**config.mk**
```make
export PLATFORM = asap7
export DESIGN_NAME = axi_mem_arbiter
export DESIGN_NICKNAME = d
export VERILOG_FILES = /design/src/rtl/axi_pkg.sv /design/src/rtl/rr_arbiter.sv /design/src/rtl/axi_mem_arbiter.sv
export SDC_FILE = /design/constraint.sdc
export NUM_CORES = 1
export LEC_CHECK = 0
export BUFFER_PORTS_ARGS = -buffer_cell BUFx2_ASAP7_75t_R
export CAP_MARGIN = 10
export CORE_MARGIN = 1
export CORE_UTILIZATION = 42
export CORNER = WC
export CTS_BUF_LIST = BUFx4_ASAP7_75t_R BUFx8_ASAP7_75t_R
export DETAILED_ROUTE_END_ITERATION = 7
export PLACE_DENSITY = 0.91
export SYNTH_ARGS = -nofsm -noshare
export SYNTH_HDL_FRONTEND = slang
export SYNTH_SLANG_ARGS = --single-unit
export TNS_END_PERCENT = 10
```
**constraint.sdc**
```tcl
# times in ps, capacitances in fF
create_clock -name clock -period 330 [get_ports clock]
set_clock_uncertainty 10 [all_clocks]
set_input_delay 49.5 -clock clock [delete_from_list [all_inputs] [get_ports clock]]
set_output_delay 49.5 -clock clock [all_outputs]
set_load 1 [all_outputs]
```
**src/rtl/axi_pkg.sv**
```systemverilog
// Shared AXI constants, FSM state types and the burst descriptor for the memory arbiter.
// Latency: n/a (types and constants only).
// Backpressure: n/a.
package axi_pkg;

  localparam int ID_W       = 4;
  localparam int AXI_ADDR_W = 32;

  localparam logic [1:0] BURST_INCR = 2'b01;

  typedef enum logic [1:0] {
    R_IDLE,
    R_ADDR,
    R_DATA
  } rd_state_t;

  typedef enum logic [1:0] {
    W_IDLE,
    W_ADDR,
    W_DATA,
    W_RESP
  } wr_state_t;

  // Burst descriptor latched at grant time and replayed on AR/AW.
  typedef struct packed {
    logic [AXI_ADDR_W-1:0] addr;
    logic [7:0]            len;
    logic [2:0]            size;
  } axi_req_t;

endpackage

```
**src/rtl/rr_arbiter.sv**
```systemverilog
// N-way request arbiter, one-hot grant plus binary index; round-robin when AXI_ARB_RR_EN is
// defined (search starts at a pointer that moves to winner+1 on each taken grant), otherwise
// fixed priority with the lowest index winning. Latency: combinational grant. Backpressure: none.
// Ports: clock/reset (pointer only), req, advance (grant consumed this cycle), grant, grant_idx.
module rr_arbiter #(
  parameter int N     = 2,
  parameter int IDX_W = (N > 1) ? $clog2(N) : 1
) (
  input  logic             clock,
  input  logic             reset,
  input  logic [N-1:0]     req,
  input  logic             advance,
  output logic [N-1:0]     grant,
  output logic [IDX_W-1:0] grant_idx
);

`ifdef AXI_ARB_RR_EN

  logic [IDX_W-1:0] ptr;
  logic [IDX_W:0]   sum;
  logic [IDX_W-1:0] cand;

  // Walk offsets from the highest down so the smallest offset from ptr is the last writer.
  always_comb begin
    grant     = '0;
    grant_idx = '0;
    sum       = '0;
    cand      = '0;
    for (int k = N - 1; k >= 0; k--) begin
      sum = {1'b0, ptr} + (IDX_W + 1)'(k);
      if (sum >= (IDX_W + 1)'(N)) begin
        sum = sum - (IDX_W + 1)'(N);
      end
      cand = sum[IDX_W-1:0];
      if (req[cand]) begin
        grant       = '0;
        grant[cand] = 1'b1;
        grant_idx   = cand;
      end
    end
  end

  always_ff @(posedge clock) begin
    if (reset) begin
      ptr <= '0;
    end else if (advance) begin
      ptr <= (grant_idx == IDX_W'(N - 1)) ? '0 : grant_idx + IDX_W'(1);
    end
  end

`else

  always_comb begin
    grant     = '0;
    grant_idx = '0;
    for (int i = N - 1; i >= 0; i--) begin
      if (req[i]) begin
        grant     = '0;
        grant[i]  = 1'b1;
        grant_idx = IDX_W'(i);
      end
    end
  end

  // Fixed priority keeps no state.
  logic unused_fixed;
  assign unused_fixed = ^{clock, reset, advance};

`endif

endmodule

```
**src/rtl/axi_mem_arbiter.sv**
```systemverilog
// Shares one AXI4 master port between N_RD read clients (one outstanding burst) and one
// write-back client. Latency: request to AR/AW valid 1 cycle; R and W beats pass through
// combinationally. Backpressure: AR/AW held until ready; io_rready/wr_wready follow the client/slave.
// Ports: rd_req_* / rd_r* read clients (packed per client), wr_req_* / wr_w* / wr_done write
// client, io_* AXI4 master. Optional macro AXI_ARB_RR_EN selects round-robin read arbitration.
module axi_mem_arbiter
  import axi_pkg::*;
#(
  parameter int N_RD   = 2,
  parameter int ADDR_W = 32,
  parameter int DATA_W = 32
) (
  input  logic                     clock,
  input  logic                     reset,
  // read clients
  input  logic [N_RD-1:0]          rd_req_valid,
  output logic [N_RD-1:0]          rd_req_ready,
  input  logic [N_RD*ADDR_W-1:0]   rd_req_addr,
  input  logic [N_RD*8-1:0]        rd_req_len,
  input  logic [N_RD*3-1:0]        rd_req_size,
  output logic [N_RD-1:0]          rd_rvalid,
  output logic [N_RD-1:0]          rd_rlast,
  input  logic [N_RD-1:0]          rd_rready,
  output logic [DATA_W-1:0]        rd_rdata,
  // write-back client
  input  logic                     wr_req_valid,
  output logic                     wr_req_ready,
  input  logic [ADDR_W-1:0]        wr_req_addr,
  input  logic [7:0]               wr_req_len,
  input  logic [2:0]               wr_req_size,
  input  logic [DATA_W-1:0]        wr_wdata,
  input  logic [DATA_W/8-1:0]      wr_wstrb,
  input  logic                     wr_wvalid,
  output logic                     wr_wready,
  output logic                     wr_done,
  // AXI4 AR
  output logic [ADDR_W-1:0]        io_araddr,
  output logic [7:0]               io_arlen,
  output logic [2:0]               io_arsize,
  output logic [1:0]               io_arburst,
  output logic [ID_W-1:0]          io_arid,
  output logic                     io_arvalid,
  input  logic                     io_arready,
  // AXI4 R
  input  logic [DATA_W-1:0]        io_rdata,
  input  logic [1:0]               io_rresp,
  input  logic                     io_rlast,
  input  logic [ID_W-1:0]          io_rid,
  input  logic                     io_rvalid,
  output logic                     io_rready,
  // AXI4 AW
  output logic [ADDR_W-1:0]        io_awaddr,
  output logic [7:0]               io_awlen,
  output logic [2:0]               io_awsize,
  output logic [1:0]               io_awburst,
  output logic [ID_W-1:0]          io_awid,
  output logic                     io_awvalid,
  input  logic                     io_awready,
  // AXI4 W
  output logic [DATA_W-1:0]        io_wdata,
  output logic [DATA_W/8-1:0]      io_wstrb,
  output logic                     io_wlast,
  output logic                     io_wvalid,
  input  logic                     io_wready,
  // AXI4 B
  input  logic [1:0]               io_bresp,
  input  logic [ID_W-1:0]          io_bid,
  input  logic                     io_bvalid,
  output logic                     io_bready
);

  localparam int IDX_W = (N_RD > 1) ? $clog2(N_RD) : 1;

  // ---------------------------------------------------------------- read side
  rd_state_t        rd_state;
  logic [IDX_W-1:0] rd_idx;
  axi_req_t         ar_q;
  logic [ID_W-1:0]  ar_id_q;

  logic [N_RD-1:0]  arb_grant;
  logic [IDX_W-1:0] arb_idx;
  logic             arb_take;
  axi_req_t         rd_pick;

  assign arb_take = (rd_state == R_IDLE) && (|rd_req_valid);

  rr_arbiter #(
    .N     (N_RD),
    .IDX_W (IDX_W)
  ) u_rd_arb (
    .clock     (clock),
    .reset     (reset),
    .req       (rd_req_valid),
    .advance   (arb_take),
    .grant     (arb_grant),
    .grant_idx (arb_idx)
  );

  always_comb begin
    rd_pick      = '0;
    rd_pick.addr = rd_req_addr[arb_idx*ADDR_W +: ADDR_W];
    rd_pick.len  = rd_req_len[arb_idx*8 +: 8];
    rd_pick.size = rd_req_size[arb_idx*3 +: 3];
  end

  // The AR payload is only reloaded in R_IDLE, so it stays stable while io_arvalid waits.
  always_ff @(posedge clock) begin
    if (reset) begin
      rd_state <= R_IDLE;
      rd_idx   <= '0;
      ar_q     <= '0;
      ar_id_q  <= '0;
    end else begin
      case (rd_state)
        R_IDLE: begin
          if (arb_take) begin
            rd_idx   <= arb_idx;
            ar_q     <= rd_pick;
            ar_id_q  <= ID_W'(arb_idx);
            rd_state <= R_ADDR;
          end
        end
        R_ADDR: begin
          if (io_arready) begin
            rd_state <= R_DATA;
          end
        end
        R_DATA: begin
          if (io_rvalid && io_rready && io_rlast) begin
            rd_state <= R_IDLE;
          end
        end
        default: rd_state <= R_IDLE;
      endcase
    end
  end

  assign io_arvalid = (rd_state == R_ADDR);
  assign io_araddr  = ar_q.addr;
  assign io_arlen   = ar_q.len;
  assign io_arsize  = ar_q.size;
  assign io_arburst = BURST_INCR;
  assign io_arid    = ar_id_q;

  // Only the owning client sees the R channel; everyone else reads zeros.
  always_comb begin
    rd_req_ready = '0;
    rd_rvalid    = '0;
    rd_rlast     = '0;
    rd_rdata     = '0;
    io_rready    = 1'b0;
    if ((rd_state == R_ADDR) && io_arready) begin
      rd_req_ready[rd_idx] = 1'b1;
    end
    if (rd_state == R_DATA) begin
      rd_rvalid[rd_idx] = io_rvalid;
      rd_rlast[rd_idx]  = io_rvalid & io_rlast;
      rd_rdata          = io_rdata;
      io_rready         = rd_rready[rd_idx];
    end
  end

  // --------------------------------------------------------------- write side
  wr_state_t wr_state;
  axi_req_t  aw_q;
  logic [7:0] wcnt;

  always_ff @(posedge clock) begin
    if (reset) begin
      wr_state <= W_IDLE;
      aw_q     <= '0;
      wcnt     <= '0;
      wr_done  <= 1'b0;
    end else begin
      wr_done <= 1'b0;
      case (wr_state)
        W_IDLE: begin
          if (wr_req_valid) begin
            aw_q.addr <= wr_req_addr;
            aw_q.len  <= wr_req_len;
            aw_q.size <= wr_req_size;
            wcnt      <= '0;
            wr_state  <= W_ADDR;
          end
        end
        W_ADDR: begin
          if (io_awready) begin
            wr_state <= W_DATA;
          end
        end
        W_DATA: begin
          if (io_wvalid && io_wready) begin
            wcnt <= wcnt + 8'd1;
            if (io_wlast) begin
              wr_state <= W_RESP;
            end
          end
        end
        W_RESP: begin
          if (io_bvalid) begin
            wr_done  <= 1'b1;
            wr_state <= W_IDLE;
          end
        end
        default: wr_state <= W_IDLE;
      endcase
    end
  end

  assign wr_req_ready = (wr_state == W_IDLE);

  assign io_awvalid = (wr_state == W_ADDR);
  assign io_awaddr  = aw_q.addr;
  assign io_awlen   = aw_q.len;
  assign io_awsize  = aw_q.size;
  assign io_awburst = BURST_INCR;
  assign io_awid    = '0;

  // wlast comes from our own beat count, so the client never has to supply it.
  assign io_wdata  = wr_wdata;
  assign io_wstrb  = wr_wstrb;
  assign io_wvalid = (wr_state == W_DATA) & wr_wvalid;
  assign wr_wready = (wr_state == W_DATA) & io_wready;
  assign io_wlast  = (wr_state == W_DATA) & (wcnt == aw_q.len);
  assign io_bready = (wr_state == W_RESP);

  // No error path and a single outstanding burst per channel: responses and ids carry no information.
  logic unused_ok;
  assign unused_ok = ^{io_rresp, io_rid, io_bresp, io_bid, arb_grant};

endmodule

```
**After elaboration in Yosys (flattened, before gate mapping)**

Index checks and enable logic that the tools add are counted.

- Div/mod/pow operators: 0
- $mul: 1
- Mux-type cells: 25
- Magnitude comparators: 2
- Reductions and logical operators: 16
- Bitwise logic cells: 7
- Shifts and indexed selects: 3
- Add/subtract/negate cells: 1
- Equal/unequal tests: 14

Operators with widths:

| operator | count |
|---|---|
| 64-bit by 7-bit indexed part select with 32-bit output | 1 |
| 32-bit two-way mux | 1 |
| 2-bit two-way mux | 11 |
| 8-bit two-way mux | 2 |
| 8-bit case mux with 2 select lines | 1 |
| 16-bit by 5-bit indexed part select with 8-bit output | 1 |
| 2-bit inequality test (second input constant) | 6 |
| 8-bit by 1-bit adder with 8-bit output (second input constant) | 1 |
| 8-bit equality test | 1 |
| 2-bit case mux with 4 select lines | 1 |
| 1-bit two-way mux | 7 |
| 2-bit equality test (second input constant) | 3 |
| 1-bit logical AND | 6 |
| 2-bit case mux with 3 select lines | 1 |
| 3-bit AND reduction | 2 |
| 6-bit by 4-bit indexed part select with 3-bit output | 1 |
| 5-bit AND reduction | 1 |
| 1-bit bitwise AND | 4 |
| 2-bit bitwise AND | 2 |
| 2-bit by 1-bit equality test with 1-bit output (second input constant) | 2 |
| 2-bit logical NOT | 2 |
| 2-bit by 1-bit inequality test with 1-bit output (second input constant) | 2 |
| 2-bit AND reduction | 2 |
| 2-bit OR reduction | 2 |
| 6 further kinds | 6 |

- Register bits after elaboration: 100
- Input bits: 223
- Bits in writable memories: 0
- Output and inout port bits: 181
- ROM bits: 0
- Logic and storage cells: 80
- Memories kept: 0
- Bits in latches: 0

**Longest topological paths before layout**

Gate-level depths: netlist of run 1.

- Word-level depth: 7
- Mapped depth: 8
- Gate-level depth less buffers: 5

**Cells and area by module**

From an unflattened synthesis of run 1, not the netlist that was laid out.

- Cell total of the unflattened synthesis: 714
- Area total of the unflattened synthesis: 82.552 um^2

By module, submodules not included:

| module | times used | area each (um^2) | seq. area each (um^2) | cells each |
|---|---|---|---|---|
| axi_mem_arbiter | 1 | 82.202 | 29.160 | 710 |
| rr_arbiter | 1 | 0.350 | 0.000 | 4 |

**Worst setup path before layout of run 1**

No wires, ideal clock.

- Path type: reg-to-reg
- Start point: reg wr_state[0]
- End point: reg wcnt[6]
- Path slack: -27.2 ps
- Data required time: 292.7 ps
- Data arrival time: 319.9 ps
- Setup time: 27.3 ps
- Stages on the path, launching flop included: 8
- Period minus slack after synthesis: 357.2 ps
- Path buffers: 3
- Cells stage by stage: DFFHQNx1 -> BUFx3 -> INVx1 -> OR3x1 -> BUFx3 -> OAI21x1 -> OA211x2 -> BUFx3

- Longest elaborated chain between the ends: 5
- Elaborated cells between the ends (all ways): 9
- Those cells by class: eq/ne: 3; mux: 1; bitwise: 1; reduce/logical: 4

RTL lines:

| item | RTL line | text |
|---|---|---|
| start, declared | axi_mem_arbiter.sv:164 | `wr_state_t wr_state;` |
| start signal, assigned | axi_mem_arbiter.sv:170 | `wr_state <= W_IDLE;` |
| start signal, assigned | axi_mem_arbiter.sv:183 | `wr_state <= W_ADDR;` |
| start signal, assigned | axi_mem_arbiter.sv:188 | `wr_state <= W_DATA;` |
| 2-bit equality test | axi_mem_arbiter.sv:176, axi_mem_arbiter.sv:222 |  |
| 1-bit bitwise AND | axi_mem_arbiter.sv:222 | `assign io_wvalid = (wr_state == W_DATA) & wr_wvalid;` |
| 1-bit logical AND | axi_mem_arbiter.sv:192 | `if (io_wvalid && io_wready) begin` |
| 2-bit inequality test (no line) | -- |  |
| 3-bit AND reduction (no line) | -- |  |
| end signal, assigned | axi_mem_arbiter.sv:193 | `wcnt <= wcnt + 8'd1;` |
| end, declared | axi_mem_arbiter.sv:166 | `logic [7:0] wcnt;` |

Parallel ways exist; a longest one is shown, timed or not.
A chain may end at the register's enable or synchronous reset.

**Worst setup path in the final report of run 1**

- Start point: reg aw_q (netlist bit io_awlen[5])
- End point: out io_wlast

- Longest elaborated chain between the ends: 2

RTL lines:

| item | RTL line | text |
|---|---|---|
| start, declared | axi_mem_arbiter.sv:165 | `axi_req_t aw_q;` |
| 8-bit equality test | axi_mem_arbiter.sv:224 | `assign io_wlast = (wr_state == W_DATA) & (wcnt == aw_q.len);` |
| 1-bit bitwise AND | axi_mem_arbiter.sv:224 |  |
| end, declared | axi_mem_arbiter.sv:62 | `output logic io_wlast,` |

Every way passes these cells.

==> metrics, run 1 <==
Residual DRC 0; Std-Cell Rows 52; Fmax 2160 MHz; sequential share of the synthesized area 0.345; crit path time final 464 ps; CP Launch Type flip-flop; starting density of the core 0.426; IO Port Bufs 308; crit path DAT 404 ps; pre-CTS WS -29.2 ps; Req. time, crit path between 200 and 300 ps; maxcap violations 0; Sinks on Clock Net 100; leakage between 1500 and 2000 nW; n_diodes 0; Remaining Overflow, GRT 0; Sw Pwr approximately 310 uW; nets@finish between 1000 and 1500; post-synth cell types 30; Power Dens Cells 8830 nW/um^2; total routed wirelength 2230 microns; fin crit share 1.41; Iter 0 DRT Violations 150; CP max stage delay 93 ps; failing checks setup timing; vias in the first global route 7104; switching share of power 0.317; Avg Vias per Cell 6.50; # IOs 404; Worst Path Max Fanout 2; Cell Area, Synth ~85 sq um; Synth Area per Inst 0.112 sq um; core area 199 sq um; CTS Buf Count 9; Slew Viols, Final 0; clock-pin slew on the worst setup and hold paths ~52 ps; synth cell count leaders BUFx2 (139), DFFHQNx1 (100), INVx1 (96), OA211x2 (89), AND3x1 (86); Final GP Congestion 0.604; setup TNS -4978 ps; final hold viol count 0; remaining antenna violation count 0; Routed WL per cell 1.97 microns; TritonCTS clock tree built; fraction of layout cells with a size suffix above 1 0.602; status finished, violations left; Logic pwr share 0.445; top-count cell post-synth BUFx2; Die X around 16 microns; share of power burned in registers 0.390; Max Root-Sink Buffers 2; Mapped Cells 755; maximum vdd drop 0.00295 V; Area growth syn-to-layout 32.1%; GRT Util Overall 0.0977; Setup CP Type flip-flop to output pin; clock share of power 0.165; internal cell power 672 uW; slowest cell on the critical path DFFHQNx1; first-pass GRT wire length 3370 microns; Primary FF master, synth DFFHQNx1; endpoint class of the critical path output pin; root buf cell BUFx4; Synth top area share 0.345; register bit total from synthesis 100; Synth area leaders DFFHQNx1 (34%), OA211x2 (12%), BUFx2 (12%), AND3x1 (8.9%), NAND2x1 (5.2%); worst relative slew slack 0.669; Clock Latency Late Sink 100 ps; setup slack after layout -134 ps; Hold Crit Class primary input to flip-flop; async set or reset register ratio after synthesis 0; post-DP HPWL 1650 microns; CP cell instances XNOR2x2 > AND4x1 > AND5x1 > AND2x2 > BUFx3; RSZ-0062 raised after global routing true; Finish-stage setup viols 134; Die Span Y 16.2 microns; largest net degree at the start of global routing 48; full die area about 260 sq um; post-synth top area cell DFFHQNx1; Pwr Total slightly below 1 mW; Tightest Pin Transition 106 ps; Pre-antenna DRT Iters 4; routed via count 7334; CTS H-tree lvls 3; synthesis warning total 1
-- path summary, 6_finish.rpt --
| check | from | to | slack [ps] | cells past startpoint |
|---|---|---|---|---|
| hold / removal | wr_req_addr[30] | io_awaddr[30] | 9 | 3 |
| hold reg to reg | io_araddr[9] | io_araddr[9] | 114 | 2 |
| setup reg to reg | io_awlen[5] | wr_state[0] | -66 | 8 |
| setup / recovery | io_awlen[5] | io_wlast | -134 | 5 |
-- area by class of cell --
type,instances,area [sq um]
sequential,100,29.2
timing repair buffer,432,35.2
tap,104,3.03
fill,941,87.0
tie,11,0.481
clock buffer,9,0.919
multi-input combinational,368,36.9
clock inverter,7,1.59
inverter,98,4.37
-- cells by family (layout without fill, tap and decap cells) --
| logic type | Yosys count | count (layout) | synth area share |
|---|---|---|---|
| flip-flops | 100 | 100 | 0.345 |
| buffers and inverters | 285 | 546 | 0.224 |
| AO/OA/AOI/OAI | 149 | 149 | 0.192 |
| other | 2 | 11 | 0.00103 |
| AND/OR/NAND/NOR | 210 | 210 | 0.221 |
| XOR/XNOR | 9 | 9 | 0.0171 |
-- per-stage QoR --
step	hold slack, ps	instance area, sq um	std cells	util
6_report	8.69	112	1129	0.562
5_1_grt	-0.500	112	1129	0.562
4_1_cts	3.71	109	1111	0.547
3_5_place_dp	80.7	100	1035	0.505
3_3_place_gp	80.7	100	1035	0.505
2_1_floorplan	42.4	85.1	764	-
-- critical path: cells and delay by family, from the launching register on --
kind / cells / cell delay, ps
xor gates and xnor gates: 1 / 50
buffers and inverters: 1 / 25
DFF: 1 / 93
and+or+nand+nor: 3 / 136
-- routing by layer --
metal | up-vias | wire (microns) | track usage
M6 | 0 | 3 | 0.00264
M3 | 580 | 978 | 0.177
M5 | 20 | 184 | 0.0441
M7 | - | 0 | 0
M2 | 3631 | 756 | 0.203
M4 | 252 | 306 | 0.0577
M1 | 2851 | - | -
-- cell usage in the layout, fill, tap and decap left out, types with 20 or more instances in the layout --
| cell type | count |
|---|---|
| BUFx2 | 346 |
| DFFHQNx1 | 100 |
| OR2x2 | 44 |
| BUFx3 | 57 |
| NAND2x1 | 49 |
| AO21x1 | 46 |
| OA211x2 | 89 |
| AND3x1 | 85 |
| BUFx6f | 20 |
| INVx1 | 92 |
-- timing repair --
item | CTS | global route
cloned | 4 | 1
setup buffers | 6 | 7
hold buffers | 50 | 10
hold endpoints to repair | 49 | 10
endpoints found under the setup margin | 86 | 136
gates resized for setup | 57 | 43
pin swaps | 19 | 22
-- sequential cells by signal (all words and copies together) (netlist names) --
register	flops
io_araddr	32
io_awsize	3
rd_state	2
io_awlen	8
wcnt	8
io_arlen	8
io_arid	1
wr_done	1
io_awaddr	32
io_arsize	3
wr_state	2
-- power by group through the flow --
| stage | logic (mW) | registers (mW) | clock network, mW |
|---|---|---|---|
| after floorplan | 0.324 | 0.393 | 0 |
| after global placement | 0.385 | 0.396 | 0 |
| after detailed placement | 0.390 | 0.396 | 0 |
| after CTS | 0.419 | 0.384 | 0.166 |
| after global routing | 0.459 | 0.388 | 0.174 |
| final | 0.438 | 0.385 | 0.163 |
(Power assumes the default switching activity.)
==> run 2, diff against run 1 <==
--- a/config.mk
+++ b/config.mk
@@ -5,7 +5,7 @@
 export SDC_FILE = /design/constraint.sdc
 export NUM_CORES = 1
 export LEC_CHECK = 0
-export BUFFER_PORTS_ARGS = -buffer_cell BUFx2_ASAP7_75t_R
+export BUFFER_PORTS_ARGS = -buffer_cell BUFx4_ASAP7_75t_R
 export CAP_MARGIN = 10
 export CORE_MARGIN = 1
 export CORE_UTILIZATION = 42
==> run 2 against run 1 <==
The flow still finishes with violations (setup timing). Final cell count shrank 0.71%. Die area unchanged. Sequential share of layout area decreased by 1.7 points. First-iteration DRC count fell by 9.3%. Worst setup slack better by 2.8 ps. Sequential power barely moved. Combinational power is 9.8% higher. Via count is 1.5% lower. Critical endpoint unchanged. Largest cell class is now buffers.
==> metrics, run 2 (synthesis gave the netlist of run 1 again) <==
status finished, violations left; failing checks setup timing; Inst Count DP 1036; setup slack after layout -131 ps; commonest non-fill, non-tap cell in the layout BUFx4; Clock Latency Late Sink 97 ps; Iter 0 DRT Violations 136; CTS Buf Count 9; # IOs 404; vias in the first global route a little over 7000; commonest non-fill, non-tap cells in the layout BUFx4 (273), DFFHQNx1 (100), INVx1 (89), OA211x2 (89), AND3x1 (83); setup TNS -5405 ps; Max Root-Sink Buffers 2; Hold Crit Endpoint wr_state[0]; Final GP Congestion approximately 0.59; Sinks on Clock Net 100; Routed WL per cell 2.02 microns; CP Launch Type flip-flop; core area between 150 and 200 sq um; clock-pin slew on the worst setup and hold paths 49 ps; Pre-antenna DRT Iters 3; reg-to-reg critical path endpoint io_arlen[7]; n_diodes 0; worst relative slew slack 0.641; leakage 1780 nW; Std-Cell Rows 52; Avg Vias per Cell roughly 6.4; Slew Viols, Final 0; HP Start io_awready; Remaining Overflow, GRT 0; Finish-stage setup viols 119; Power Dens Cells 8610 nW/um^2; routed via count between 7000 and 8000; crit path DAT 402 ps; Req. time, crit path 271 ps; Tightest Pin Transition 115 ps; Fmax around 2200 MHz; Reg2Reg Depth 7; Worst Path Max Fanout 2; crit path time final about 460 ps; post-DP HPWL between 1500 and 2000 microns; Die X 16.2 microns; maxcap violations 0; root buf cell BUFx4; Pwr Total 1.03 mW; hold path cells 4; RSZ-0062 raised after global routing true; remaining antenna violation count 0; Hold WS between 5 and 6 ps; total routed wirelength between 2000 and 2500 microns; starting density of the core 0.426; nets@finish 1235; RR Startpoint rd_state[0]; post-route non-filler standard cell count about 1100; fin crit share 1.40; final hold viol count 0; Setup CP Type flip-flop to output pin; Residual DRC 0; Die Span Y 16.2 microns; GRT Util Overall 0.101; TritonCTS clock tree built; Hold Crit Class primary input to flip-flop; reg2reg setup slack -54 ps; endpoint class of the critical path output pin; fraction of layout cells with a size suffix above 1 0.603; largest net degree at the start of global routing between 50 and 60; IO Port Bufs a little over 300; maximum vdd drop 0.00316 V; CTS H-tree lvls 3; full die area around 260 sq um; Area growth syn-to-layout 41.5%; first-pass GRT wire length 3460 microns
run 2: changes by cell type in the layout (fill, tap and decap cells not counted), sizes merged:
cell,previous run,this run
BUF,441,436
INV,101,100
CKINVDC,4,2
run 2: report_power, final:
group | total, mW | switching, mW | internal (mW)
combinational | 0.481 | 0.178 | 0.302
clock | 0.165 | 0.101 | 0.0633
sequential | 0.384 | 0.0237 | 0.360
total | 1.03 | 0.303 | 0.725
run 2: per-stage QoR:
stage | utilization | instance area [sq um] | setup WS (ps)
global placement | 0.551 | 109 | -30.0
floorplan | - | 85.1 | -21.1
CTS | 0.596 | 118 | -134
finish | 0.602 | 120 | -131
detailed placement | 0.551 | 109 | -31.6
global route | 0.602 | 120 | -147
run 2: layout make-up:
cell class                      instances  area, sq um
Clock inverter                          4        0.875
Sequential cell                       100         29.2
Tap cell                              104         3.03
Tie cell                               11        0.481
Inverter                               98         4.43
Clock buffer                           12         1.30
Timing Repair Buffer                  424         43.3
Multi-Input combinational cell        368         37.0
Fill cell                             914         79.0
run 2: per-layer routing:
metal	up-vias	routed length, microns	global-route usage
M7	-	0	0
M6	0	4	0.00264
M5	24	166	0.0406
M4	244	315	0.0623
M3	551	1010	0.192
M2	3571	763	0.201
M1	2835	-	-
run 2: what timing repair did:
item / in CTS / in global routing
pin swaps: 37 / 49
hold endpoints to repair: 49 / 1
gates cloned: 4 / 0
setup buffers: 7 / 7
hold buffers: 50 / 1
gates resized for setup: 80 / 27
setup endpoints to repair: 96 / 142
run 2: worst max-delay path, stage by stage (launching register included):
cell	delay, ps
DFFHQNx1	94
XNOR2x2	50
AND4x1	46
AND5x1	58
AND2x2	34
BUFx6f	23
run 2: worst max path at each step:
stage                     start        to  slack, ps  cells after the start
floorplan           wr_state[1]   wcnt[6]        -21                      8
global placement        wcnt[1]  io_wlast        -30                      5
detailed placement      wcnt[2]   wcnt[4]        -32                      5
CTS                     wcnt[5]  io_wlast       -134                      5
global route        io_awlen[4]  io_wlast       -147                      5
finish                  wcnt[5]  io_wlast       -131                      5
==> run 3, diff against run 2 <==
--- a/config.mk
+++ b/config.mk
@@ -16,4 +16,3 @@
 export SYNTH_ARGS = -nofsm -noshare
 export SYNTH_HDL_FRONTEND = slang
 export SYNTH_SLANG_ARGS = --single-unit
-export TNS_END_PERCENT = 10
==> run 3 against run 2 <==
The flow still finishes with violations (setup timing). Routed wire length rose by 17%. Fmax fell by 1.7%. Power rose by 8.6%. Sequential power barely moved. Clock-buffer cell count fell by 3. Sequential cell count did not move. Cell area rose by 5.9%. Sequential share of layout area fell by 1.3 points. First-iteration DRC count fell by 9.6%. Critical path type unchanged. Largest cell class unchanged.
==> metrics, run 3 (synthesis gave the netlist of run 1 again) <==
status finished, violations left; failing checks setup timing; routed via count 7808; crit path time final 469 ps; Inst Count DP 1040; vias in the first global route 7453; slowest cell on the critical path DFFHQNx1; Fmax about 2100 MHz; post-DP HPWL 1690 microns; CP Launch Type flip-flop; M4 routed WL 321 microns; M2 wire length between 800 and 900 microns; Worst Path Max Fanout 2; setup TNS -7622 ps; CP cell instances XNOR2x2 > AND4x1 > AND5x1 > AND2x2 > BUFx6f; commonest non-fill, non-tap cells in the layout BUFx4 (253), DFFHQNx1 (100), OA211x2 (89); final hold viol count 0; n_diodes 0; Residual DRC 0; M3 WL post-DR around 1300 microns; RSZ-0062 raised after global routing true; remaining antenna violation count 0; CTS H-tree lvls 3; maxcap violations 0; Iter 0 DRT Violations around 120; Routed WL per cell between 2 and 2.5 microns; fin util 0.637; Sinks on Clock Net 100; Die X 16.2 microns; Avg Vias per Cell 6.70; Die Span Y 16.2 microns; Setup CP Type flip-flop to output pin; full die area 262 sq um; CTS Buf Count 9; maximum vdd drop between 0.003 and 0.004 V; Pwr Total about 1.1 mW; Std-Cell Rows 52; Area growth syn-to-layout 49.8%; post-route non-filler standard cell count 1165; GRT Util Overall 0.111; reg2reg setup slack -64 ps; Power Dens Cells 8830 nW/um^2; Clock Latency Late Sink between 90 and 100 ps; leakage 1920 nW; # IOs ~400; worst relative slew slack 0.612; endpoint class of the critical path output pin; root buf cell BUFx4; commonest non-fill, non-tap cell in the layout BUFx4; Req. time, crit path 271 ps; largest net degree at the start of global routing 41; core area 199 sq um; total routed wirelength about 2600 microns; TritonCTS clock tree built; crit path DAT 410 ps; Remaining Overflow, GRT 0; first-pass GRT wire length roughly 3700 microns; fin crit share 1.42; starting density of the core 0.426; setup slack after layout -139 ps; clock-pin slew on the worst setup and hold paths 51 ps; Pre-antenna DRT Iters 3; fraction of layout cells with a size suffix above 1 0.629; Tightest Pin Transition 124 ps; Max Root-Sink Buffers 2; Final GP Congestion about 0.57; Hold Crit Class primary input to flip-flop; nets@finish 1279; Slew Viols, Final 0; Finish-stage setup viols 142; IO Port Bufs 308; CP max stage delay 100 ps
## run 3: cell count changes in the layout (fill, tap and decap cells not counted), moves of 3 or more
cell,previous run,this run
BUFx4f,33,49
BUFx4,273,253
BUFx3,17,25
BUFx12f,4,9
AND2x4,4,7
NAND2x2,1,11
INVx4,0,3
AND2x2,9,6
BUFx6f,31,50
BUFx2,76,87
NAND2x1,49,39
## run 3: final timing paths
| kind | from | end | cells after the start |
|---|---|---|---|
| worst max-delay path | wcnt[4] | io_wlast | 5 |
| worst min-delay path | io_arready | rd_state[0] | 4 |
| worst max register to register | wr_state[0] | io_awaddr[13] | 7 |
| worst min register to register | io_arlen[5] | io_arlen[5] | 2 |
## run 3: timing repair
action	in CTS	in global routing
setup endpoints to repair	106	156
endpoints found under the hold margin	46	3
pin swaps	35	39
resized for setup	110	102
cloned	16	7
hold buffers	47	2
setup buffers	22	21
## run 3: critical path, delay by kind of cell (launching register included)
kind,cells,cell delay (ps)
flip-flops,1,100
XOR/XNOR,1,50
AND/OR/NAND/NOR,3,137
buffers and inverters,1,23
## run 3: power breakdown
group          switching, mW  internal [mW]  leakage [nW]
logic                  0.210          0.355          1610
registers             0.0253          0.360           279
clock network          0.114         0.0528          29.5
total                  0.348          0.768          1920
## run 3: routing by layer
metal / vias up / track usage / part of all wire
M6: 0 / 0.00480 / 0.0034
M4: 227 / 0.0524 / 0.12
M5: 22 / 0.0467 / 0.067
M3: 633 / 0.227 / 0.49
M7: - / 0 / 0
M1: 2929 / - / -
M2: 3997 / 0.213 / 0.32
## run 3: through the flow
step           hold slack (ps)  setup WS, ps  area, sq um
6_report                  15.8          -139          127
4_1_cts                   1.26          -138          122
3_5_place_dp              82.6         -29.7          110
2_1_floorplan             42.4         -21.1         85.8
3_3_place_gp              82.7         -28.3          110
5_1_grt                   7.14          -155          127
## run 3: final cells by class
cell class	instances	area, sq um
tie cells	11	0.481
inverters	98	4.51
well taps	104	3.03
multi-input cells	371	38.2
fillers	836	72.0
clock inverters	7	1.43
flip-flops and latches	100	29.2
clock buffers	9	0.919
repair buffers	465	48.9
